File: src/rtl/branch_pkg.sv
// ----------------------------------------------------------------------------
// branch_pkg
// Shared definitions for the EX-stage branch unit:
//   - RISC-V branch funct3 encodings (F3_BEQ .. F3_BGEU)
//   - br_state_t : IDLE / SHADOW redirect-shadow FSM encoding
//   - SHADOW_CNT_W : width of the shadow-window down-counter
//   - sat_inc32() : saturating increment for the optional statistics counters
// ----------------------------------------------------------------------------
package branch_pkg;

    localparam logic [2:0] F3_BEQ  = 3'b000;
    localparam logic [2:0] F3_BNE  = 3'b001;
    localparam logic [2:0] F3_BLT  = 3'b100;
    localparam logic [2:0] F3_BGE  = 3'b101;
    localparam logic [2:0] F3_BLTU = 3'b110;
    localparam logic [2:0] F3_BGEU = 3'b111;

    typedef enum logic [0:0] {
        IDLE   = 1'b0,
        SHADOW = 1'b1
    } br_state_t;

    localparam int SHADOW_CNT_W = 4;

    // Counter increment that sticks at all-ones instead of wrapping to zero.
    function automatic logic [31:0] sat_inc32(input logic [31:0] value);
        logic [31:0] result;
        if (value == 32'hFFFF_FFFF) begin
            result = value;
        end else begin
            result = value + 32'd1;
        end
        return result;
    endfunction

endpackage

File: src/rtl/branch_cond.sv
// ----------------------------------------------------------------------------
// branch_cond
// Purely combinational RISC-V branch condition evaluator.
// Ports:
//   funct3  in  3           branch funct3
//   a, b    in  DATA_WIDTH  operands (rs1, rs2)
//   taken   out 1           condition true (always 0 for illegal funct3)
//   illegal out 1           funct3 is 010 or 011 (no branch defined)
// Equality, signed less-than and unsigned less-than are each computed once
// and the result is selected by funct3.
// ----------------------------------------------------------------------------
module branch_cond
    import branch_pkg::*;
#(
    parameter int DATA_WIDTH = 32
) (
    input  logic [2:0]            funct3,
    input  logic [DATA_WIDTH-1:0] a,
    input  logic [DATA_WIDTH-1:0] b,
    output logic                  taken,
    output logic                  illegal
);

    logic eq_s;
    logic lt_signed_s;
    logic lt_unsigned_s;

    assign eq_s          = (a == b);
    assign lt_signed_s   = ($signed(a) < $signed(b));
    assign lt_unsigned_s = (a < b);

    // Select the condition for this funct3; unknown encodings flag illegal.
    always_comb begin
        taken   = 1'b0;
        illegal = 1'b0;
        case (funct3)
            F3_BEQ:  taken = eq_s;
            F3_BNE:  taken = ~eq_s;
            F3_BLT:  taken = lt_signed_s;
            F3_BGE:  taken = ~lt_signed_s;
            F3_BLTU: taken = lt_unsigned_s;
            F3_BGEU: taken = ~lt_unsigned_s;
            default: begin
                taken   = 1'b0;
                illegal = 1'b1;
            end
        endcase
    end

endmodule

File: src/rtl/branch_unit.sv
// ----------------------------------------------------------------------------
// branch_unit
// EX-stage branch resolver. Accepts a branch when br_valid & ~stall &
// ~flush_in in IDLE, registers taken/target one cycle later, and pulses
// redirect for an aligned taken branch. After a redirect, br_valid is
// squashed for SHADOW_CYCLES non-stalled cycles (wrong-path instructions).
// Ports:
//   clk, rst_n           clock (rising edge), async active-low reset
//   br_valid, br_funct3  branch request and its funct3
//   rs1_data, rs2_data   operands
//   pc, imm              branch PC and sign-extended offset
//   stall                blocks acceptance, freezes the shadow counter
//   flush_in             external flush, highest priority
//   res_valid            pulse: taken/target valid
//   taken, target        resolved condition and pc+imm (held between results)
//   redirect             pulse: fetch loads target
//   illegal              pulse: unsupported funct3
//   misalign             pulse: taken branch to non word-aligned target
// Optional: define BRANCH_STATS_EN to add saturating 32-bit counters
//   taken_cnt, not_taken_cnt, squash_cnt.
// ----------------------------------------------------------------------------
module branch_unit
    import branch_pkg::*;
#(
    parameter int DATA_WIDTH    = 32,
    parameter int ADDR_WIDTH    = 32,
    parameter int SHADOW_CYCLES = 2
) (
    input  logic                  clk,
    input  logic                  rst_n,
    input  logic                  br_valid,
    input  logic [2:0]            br_funct3,
    input  logic [DATA_WIDTH-1:0] rs1_data,
    input  logic [DATA_WIDTH-1:0] rs2_data,
    input  logic [ADDR_WIDTH-1:0] pc,
    input  logic [ADDR_WIDTH-1:0] imm,
    input  logic                  stall,
    input  logic                  flush_in,
    output logic                  res_valid,
    output logic                  taken,
    output logic [ADDR_WIDTH-1:0] target,
    output logic                  redirect,
    output logic                  illegal,
`ifdef BRANCH_STATS_EN
    output logic [31:0]           taken_cnt,
    output logic [31:0]           not_taken_cnt,
    output logic [31:0]           squash_cnt,
`endif
    output logic                  misalign
);

    localparam logic [SHADOW_CNT_W-1:0] SHADOW_INIT = SHADOW_CNT_W'(SHADOW_CYCLES);

    br_state_t               state_r, state_nx;
    logic [SHADOW_CNT_W-1:0] cnt_r, cnt_nx;

    logic                    res_valid_r, res_valid_nx;
    logic                    taken_r, taken_nx;
    logic [ADDR_WIDTH-1:0]   target_r, target_nx;
    logic                    redirect_r, redirect_nx;
    logic                    illegal_r, illegal_nx;
    logic                    misalign_r, misalign_nx;

    logic                    cond_taken_s;
    logic                    cond_illegal_s;
    logic [ADDR_WIDTH-1:0]   sum_s;
    logic                    unaligned_s;
    logic                    accept_s;
    logic                    squash_s;

    branch_cond #(
        .DATA_WIDTH (DATA_WIDTH)
    ) u_cond (
        .funct3  (br_funct3),
        .a       (rs1_data),
        .b       (rs2_data),
        .taken   (cond_taken_s),
        .illegal (cond_illegal_s)
    );

    // Target wraps modulo 2^ADDR_WIDTH by truncation.
    assign sum_s       = pc + imm;
    assign unaligned_s = |sum_s[1:0];
    assign accept_s    = br_valid & ~stall & ~flush_in & (state_r == IDLE);

    // Next-state, shadow counter and next result/pulse values.
    always_comb begin
        state_nx     = state_r;
        cnt_nx       = cnt_r;
        res_valid_nx = 1'b0;
        redirect_nx  = 1'b0;
        illegal_nx   = 1'b0;
        misalign_nx  = 1'b0;
        taken_nx     = taken_r;
        target_nx    = target_r;
        squash_s     = 1'b0;
        if (flush_in) begin
            state_nx = IDLE;
            cnt_nx   = '0;
        end else begin
            case (state_r)
                IDLE: begin
                    if (accept_s) begin
                        res_valid_nx = 1'b1;
                        taken_nx     = cond_taken_s;
                        target_nx    = sum_s;
                        illegal_nx   = cond_illegal_s;
                        misalign_nx  = cond_taken_s & unaligned_s;
                        redirect_nx  = cond_taken_s & ~unaligned_s;
                        if (cond_taken_s & ~unaligned_s) begin
                            state_nx = SHADOW;
                            cnt_nx   = SHADOW_INIT;
                        end else begin
                            state_nx = IDLE;
                        end
                    end else begin
                        state_nx = IDLE;
                    end
                end
                SHADOW: begin
                    if (!stall) begin
                        squash_s = br_valid;
                        // Leaving on the edge where the count hits zero lets the
                        // very next cycle accept a branch.
                        if (cnt_r <= SHADOW_CNT_W'(1)) begin
                            state_nx = IDLE;
                            cnt_nx   = '0;
                        end else begin
                            cnt_nx = cnt_r - SHADOW_CNT_W'(1);
                        end
                    end else begin
                        squash_s = 1'b0;
                    end
                end
                default: begin
                    state_nx = IDLE;
                    cnt_nx   = '0;
                end
            endcase
        end
    end

    // FSM state and shadow counter registers.
    always_ff @(posedge clk or negedge rst_n) begin
        if (!rst_n) begin
            state_r <= IDLE;
            cnt_r   <= '0;
        end else begin
            state_r <= state_nx;
            cnt_r   <= cnt_nx;
        end
    end

    // Registered result fields and single-cycle pulse outputs.
    always_ff @(posedge clk or negedge rst_n) begin
        if (!rst_n) begin
            res_valid_r <= 1'b0;
            taken_r     <= 1'b0;
            target_r    <= '0;
            redirect_r  <= 1'b0;
            illegal_r   <= 1'b0;
            misalign_r  <= 1'b0;
        end else begin
            res_valid_r <= res_valid_nx;
            taken_r     <= taken_nx;
            target_r    <= target_nx;
            redirect_r  <= redirect_nx;
            illegal_r   <= illegal_nx;
            misalign_r  <= misalign_nx;
        end
    end

    assign res_valid = res_valid_r;
    assign taken     = taken_r;
    assign target    = target_r;
    assign redirect  = redirect_r;
    assign illegal   = illegal_r;
    assign misalign  = misalign_r;

`ifdef BRANCH_STATS_EN
    logic [31:0] taken_cnt_r;
    logic [31:0] not_taken_cnt_r;
    logic [31:0] squash_cnt_r;

    // Saturating statistics; illegal branches fall in neither taken bucket.
    always_ff @(posedge clk or negedge rst_n) begin
        if (!rst_n) begin
            taken_cnt_r     <= 32'd0;
            not_taken_cnt_r <= 32'd0;
            squash_cnt_r    <= 32'd0;
        end else begin
            if (accept_s && !cond_illegal_s && cond_taken_s) begin
                taken_cnt_r <= sat_inc32(taken_cnt_r);
            end else begin
                taken_cnt_r <= taken_cnt_r;
            end
            if (accept_s && !cond_illegal_s && !cond_taken_s) begin
                not_taken_cnt_r <= sat_inc32(not_taken_cnt_r);
            end else begin
                not_taken_cnt_r <= not_taken_cnt_r;
            end
            if (squash_s) begin
                squash_cnt_r <= sat_inc32(squash_cnt_r);
            end else begin
                squash_cnt_r <= squash_cnt_r;
            end
        end
    end

    assign taken_cnt     = taken_cnt_r;
    assign not_taken_cnt = not_taken_cnt_r;
    assign squash_cnt    = squash_cnt_r;
`endif

endmodule

File: config.mk
export PLATFORM = ihp-sg13g2
export DESIGN_NAME = branch_unit
export DESIGN_NICKNAME = d
export VERILOG_FILES = /design/src/rtl/branch_pkg.sv /design/src/rtl/branch_cond.sv /design/src/rtl/branch_unit.sv
export SDC_FILE = /design/constraint.sdc
export NUM_CORES = 1
export LEC_CHECK = 0
export ABC_AREA = 1
export BUFFER_PORTS_ARGS = -buffer_cell sg13g2_buf_2
export CELL_PAD_IN_SITES_DETAIL_PLACEMENT = 1
export CELL_PAD_IN_SITES_GLOBAL_PLACEMENT = 2
export CORE_ASPECT_RATIO = 1.25
export CORE_MARGIN = 22
export CORE_UTILIZATION = 29
export CTS_BUF_LIST = sg13g2_buf_16
export DETAILED_ROUTE_END_ITERATION = 10
export PLACE_DENSITY_LB_ADDON = 0.1
export SLEW_MARGIN = 20
export SYNTH_ARGS = -nofsm -noshare
export SYNTH_HDL_FRONTEND = slang
export SYNTH_HIERARCHICAL = 1
export SYNTH_SLANG_ARGS = --single-unit
File: constraint.sdc
create_clock -name clk -period 2.63 [get_ports clk]
set_input_delay 0.1315 -clock clk [delete_from_list [all_inputs] [get_ports clk]]
set_output_delay 0.1315 -clock clk [all_outputs]
set_load 0.02 [all_outputs]
==> results of run 1 <==
## metrics by stage
step / hold slack (ns) / setup slack (ns)
floorplan: 0.229 / 0.664
CTS: 0.149 / 0.404
detailed placement: 0.277 / 0.231
global route: 0.139 / 0.195
finish: 0.160 / 0.453
global placement: 0.266 / 0.310
## worst max-delay path, delay by kind of cell
kind,cells,cell delay [ns]
buffers and inverters,2,0.11
AO/OA/AOI/OAI,2,0.15
AND/OR/NAND/NOR,31,1.82
## flip-flops by register name, summed over array words and instances (netlist names)
signal	count
res_valid	1
misalign	1
illegal	1
target	32
state_r	1
cnt_r	4
taken	1
redirect	1
## power by group
part	switching (mW)	total [mW]	internal [mW]
combinational	0.348	0.606	0.258
clock	0.215	0.719	0.503
sequential	0.0421	1.05	1.00
total	0.605	2.37	1.77
## layout make-up
class	instances	area share, %
flip-flops and latches	42	22.1
clock buffers	9	4.38
multi-input cells	503	49.0
inverters	96	6.26
clock inverters	6	0.350
repair buffers	188	18.0
## worst max-delay path by stage
stage                      start          to  slack (ns)  cells after the start
after floorplan           imm[0]  target[30]        0.66                     33
after global placement    imm[0]  target[31]        0.31                     35
after detailed placement  imm[0]  target[31]        0.23                     35
after CTS                 imm[0]  target[31]        0.40                     35
after global routing      imm[0]  target[30]        0.19                     34
final                     imm[0]  target[31]        0.45                     35
## cell families after synthesis
family	Yosys count
DFF	42
and+or+nand+nor	365
buffers and inverters	103
AOI/OAI and AO/OA	105
xor gates and xnor gates	33
## per-layer routing
layer | GRT usage [%] | up-vias
Metal3 | 9.57 | 28
Metal2 | 17.5 | 1880
Metal5 | 0 | -
Metal4 | 0 | 0
Metal1 | - | 2450
## layout by cell type, fill, tap and decap left out, drive strengths merged, types with 5 or more instances in the layout
cell,instances
dfrbpq,42
o21ai,21
nand3b,5
nand2b,15
nand2,170
a21oi,78
xor2,18
nand3,29
xnor2,15
inv,102
nor2,97
buf,197
or2,21
nor2b,12
nor3,6
==> reports/metrics.cfg, run 1 <==
[sta]
finalSetupViolCount = 0
worst_slew_pin_slew_ns = 0.316
min_period_over_period_pct = 82.8
setup_tns_ns = 0
final_max_slew_viol_count = 0
clock-skew-final_ns = 0.00448
max_freq_ghz = 0.459
finalHoldViolations = 0
fanout_violations = 0
rsz0062_at_grt = false
slew_headroom_pct = 87.4
final.min_clock_period_ns = 2.18

[clock_tree]
ctsResizeCount = 0
cts_tree = done
clk_latency_ns = 0.16
cts_buffers = 9
clk_transition_reported_paths_ns = 0.02
postCtsHoldBufs = 0
clk_path_buf_depth = 2
cts_htree_levels = 3
cts_sinks = 42
postCtsSetupRepairBufs = 0
clockRootBuffer = buf_16

[worst_setup_path]
reg2reg_slack_ns = 1.22
timing.rr.end = target[15]
cp_slowest_cell = nand3_1
max_stage_delay_ns = 0.11
worstSetupPathType = input pin to register
r2r_cells = 8
endpoint_kind = register
start_kind = input pin
critPathMostFrequentCell = nand2_2
path_max_fanout = 3
r2r_start = state_r
cp.required_ns = 2.67
crit_arrival_ns = 2.21

[die]
dieArea_um2 = 41000
n_tap_cell = 0
initial_core_util_pct = 29.6
fp.dieH_um = 221
coreArea_um2 = 24500
rows = 46
ios = 173
chipWidth_um = 186

[logic_synthesis]
synth_cell_types = 35
yosys_warnings = 4
syn_area_um2 = 7260
ys_ff_latch = 42
synth_common_cells = nand2_1, nor2_1, a21oi_1, inv_1, nand2_2
synth-compound-area-share_pct = 13.5
synth-simple-area-share_pct = 42.9
yosys.area.top_type = dfrbpq_1
synth_flop_cell = dfrbpq_1
yosysSeqAreaShare_pct = 28.3
yosys-top-cells-area = dfrbpq_1, nand2_1, a21oi_1, nor2_1, nand2_2
synth-xor-area-share_pct = 6.59
synth_comb_area_leader = simple AND/OR/NAND/NOR gates
yosysMostFrequentCell = nand2_1
synthCells = 648
synth_mux_area_share_pct = 0
syn-mean-instance-area_um2 = 11.2
synth_nets = 784
synth_top_area_share_pct = 28.3

[global_route]
grt_pass1_wl_mm = 30.4
overflow = 0
grt_use_total_pct = 6.54
grt_pass1_vias = 4812
antenna_found_initial = 0
grt_max_degree = 9

[place]
dp.cells = 829
place.gp.congestion = 0.566
port_buffers = 172
placed_area_um2 = 8890
hpwl_mm = 17.9

[drt]
avgViaCountPerCell = 5.16
wl_metal4_um = 206
postRouteAntennaNets = 0
routed.top_layer = Metal4
metal2Wirelength_mm = 11.4
avgRoutedWirePerCell_um = 23.5
drtIter0Drc = 134
routed-wl-metal3_mm = 8.24
drt_first_pass_iters = 4
vias = 4358
drc = 0
wl_mm = 19.8

[finish]
multi_input_area_um2 = 4570
drive_above_1_share_pct = 31.9
finalNetCount = 976
register_area_um2 = 2060
fill_cells = 1969
stdcell_area_um2 = 9330
utilization_pct = 38.0
n_antenna_cell = 0
final_cells = 844
areaGrowthSynthToFinish_pct = 28.4

[outcome]
status = completed

[pwr]
ir_drop_mv = 6.94
finalPower_mw = 2.37
leakage_nw = 909
p_per_area_nw_per_um2 = 254

[job]
maxCapViolations = 0

[worst_hold_path]
hold_class = input pin to asynchronous set/reset pin

Power figures use the tool's default switching activity.
==> run 2, diff against run 1 <==
Settings changed: CORE_UTILIZATION 29 to 26.
Clock period 2.63 ns to 1.9 ns, I/O delays scaled along.
==> run 2 against run 1 <==
Net effect:
- the run now ends with negative setup slack unresolved
- critical path depth grew 1
- clock-buffer cell count is the same
- clock power increased by 39%
- setup slack lost 0.81 ns
- global-route usage about the same
- sequential share of layout area down 1.9 points
- worst hold slack lost 0.022 ns
==> reports/metrics.cfg, run 2 (same netlist as run 1, synthesis figures left out) <==
[sta]
rsz0062_at_grt = true  ; was false
final_max_slew_viol_count = 0  ; unchanged
finalHoldViolations = 0  ; unchanged
finalSetupViolCount = 11  ; was 0
worst_slew_pin_slew_ns = 0.252  ; was 0.316 ns
max_freq_ghz = 0.442
clock-skew-final_ns = 0.00234  ; was 0.00448 ns
fanout_violations = 0  ; unchanged
worst_slack_ns = -0.361  ; was 0.453 ns
whs_ns = 0.138  ; was 0.160 ns
final.min_clock_period_ns = 2.26
min_period_over_period_pct = 119
slew_headroom_pct = 89.9  ; was 87.4%
setup_tns_ns = -2.10  ; was 0 ns

[die]
initial_core_util_pct = 26.3  ; was 29.6%
rows = 49  ; was 46
fp.dieH_um = 231  ; was 221 um
ios = 173  ; unchanged
dieArea_um2 = 44700  ; was 41000 um2
chipWidth_um = 194  ; was 186 um
n_tap_cell = 0  ; unchanged
coreArea_um2 = 27600  ; was 24500 um2

[drt]
wl_metal4_um = 280  ; was 206 um
metal2Wirelength_mm = 12.1  ; was 11.4 mm
wl_mm = 21.9  ; was 19.8 mm
drtIter0Drc = 114  ; was 134
postRouteAntennaNets = 0  ; unchanged
drt_first_pass_iters = 4  ; unchanged
drc = 0  ; unchanged
vias = 4733  ; was 4358
avgViaCountPerCell = 5.05  ; was 5.16
routed-wl-metal3_mm = 9.53  ; was 8.24 mm
avgRoutedWirePerCell_um = 23.3  ; was 23.5 um

[worst_setup_path]
critPathMostFrequentCell = nand2_2  ; unchanged
path_max_fanout = 2  ; was 3
endpoint_kind = register  ; unchanged
start_kind = input pin  ; unchanged
max_stage_delay_ns = 0.14  ; was 0.11 ns
crit_arrival_ns = 2.31  ; was 2.21 ns
cp.required_ns = 1.94  ; was 2.67 ns
cp_slowest_cell = nand3_1  ; unchanged
worstSetupPathType = input pin to register  ; unchanged

[global_route]
grt_max_degree = 9  ; unchanged
grt_pass1_wl_mm = 33.6  ; was 30.4 mm
grt_pass1_vias = 5335  ; was 4812
grt_use_total_pct = 6.53  ; was 6.54%
antenna_found_initial = 0  ; unchanged
overflow = 0  ; unchanged

[pwr]
p_per_area_nw_per_um2 = 334  ; was 254 nW/um2
finalPower_mw = 3.40  ; was 2.37 mW
leakage_nw = 1050  ; was 909 nW
ir_drop_mv = 4.25  ; was 6.94 mV

[finish]
fill_cells = 2175  ; was 1969
utilization_pct = 36.8  ; was 38.0%
areaGrowthSynthToFinish_pct = 40.2  ; was 28.4%
layout_common_cells = buf_2, nand2_1, buf_1, nor2_1, inv_1  ; was buf_2, nand2_1, nor2_1, inv_1, a21oi_1
drive_above_1_share_pct = 30.5  ; was 31.9%
layout_commonest_cell = buf_2  ; unchanged
multi_input_area_um2 = 4590  ; was 4570 um2
register_area_um2 = 2060  ; unchanged
stdcell_area_um2 = 10200  ; was 9330 um2
n_antenna_cell = 0  ; unchanged
largest_register_ffs = 32  ; unchanged
finalNetCount = 1070  ; was 976

[clock_tree]
clk_transition_reported_paths_ns = 0.02  ; about the same
cts_sinks = 42  ; unchanged
cts_buffers = 9  ; unchanged
clk_latency_ns = 0.16  ; about the same
clk_path_buf_depth = 2  ; unchanged
postCtsHoldBufs = 0  ; unchanged
cts_tree = done  ; unchanged
cts_htree_levels = 3  ; unchanged
clockRootBuffer = buf_16  ; unchanged

[place]
hpwl_mm = 18.6  ; was 17.9 mm
port_buffers = 172  ; unchanged
place.gp.congestion = 0.560  ; was 0.566
placed_area_um2 = 9240  ; was 8890 um2

[worst_hold_path]
hold_class = input pin to register  ; was input pin to asynchronous set/reset pin

[outcome]
violations = negative setup slack
status = finished, violations left  ; was completed

[job]
maxCapViolations = 0  ; unchanged

## run 2: changes by cell type in the layout (fill, tap and decap cells not counted)
cell / before / now
buf_1: 16 / 101
nand2_1: 123 / 118
nand2_2: 47 / 52
buf_8: 0 / 4
buf_2: 172 / 175
buf_16: 9 / 11
inv_1: 82 / 80
inv_2: 13 / 15
a21oi_1: 76 / 75
a21oi_2: 2 / 3
## run 2: worst paths after layout
| kind | start | to | slack [ns] | cells after the start |
|---|---|---|---|---|
| worst max-delay path | pc[1] | target[30] | -0.36 | 36 |
| max in group asynchronous | rst_n | target[13] | 1.23 | 3 |
| worst max register to register | state_r | target[17] | 0.68 | 8 |
| worst min register to register | cnt_r[3] | cnt_r[3] | 0.28 | 2 |
| worst min-delay path | br_funct3[2] | illegal | 0.14 | 3 |
| min in group asynchronous | rst_n | target[3] | 0.17 | 1 |
## run 2: layer usage
metal	vias up	global-route usage [%]	share of wire, %
Metal5	-	0	0
Metal1	2640	-	-
Metal2	2050	16.2	55
Metal3	43	10.3	44
Metal4	0	0.265	1.3
## run 2: cell type report
cell class,instances,area share [%]
clock buffers,9,4.01
inverters,96,5.77
flip-flops and latches,42,20.2
clock inverters,6,0.321
multi-input cells,503,45.1
repair buffers,282,24.6
## run 2: through the flow
stage,setup slack (ns),instances
6_report,-0.361,938
5_1_grt,-0.621,938
4_1_cts,-0.139,943
3_5_place_dp,-0.361,877
3_3_place_gp,-0.263,877
2_1_floorplan,-0.0295,648
## run 2: timing repair
action	4_1_cts	5_1_grt
hold endpoints to repair	0	0
setup endpoints to repair	4	16
gates cloned	0	0
pin swaps	5	9
setup buffers	52	14
resized for setup	7	17
## run 2: worst max-delay path: cells and delay by family
| family | cells | cell delay, ns |
|---|---|---|
| and+or+nand+nor | 31 | 1.90 |
| AOI/OAI and AO/OA | 1 | 0.07 |
| buffers and inverters | 4 | 0.24 |
## run 2: power by group
group          switching, mW  internal [mW]
Clock                  0.305          0.697
Combinational          0.520          0.428
Sequential            0.0622           1.39
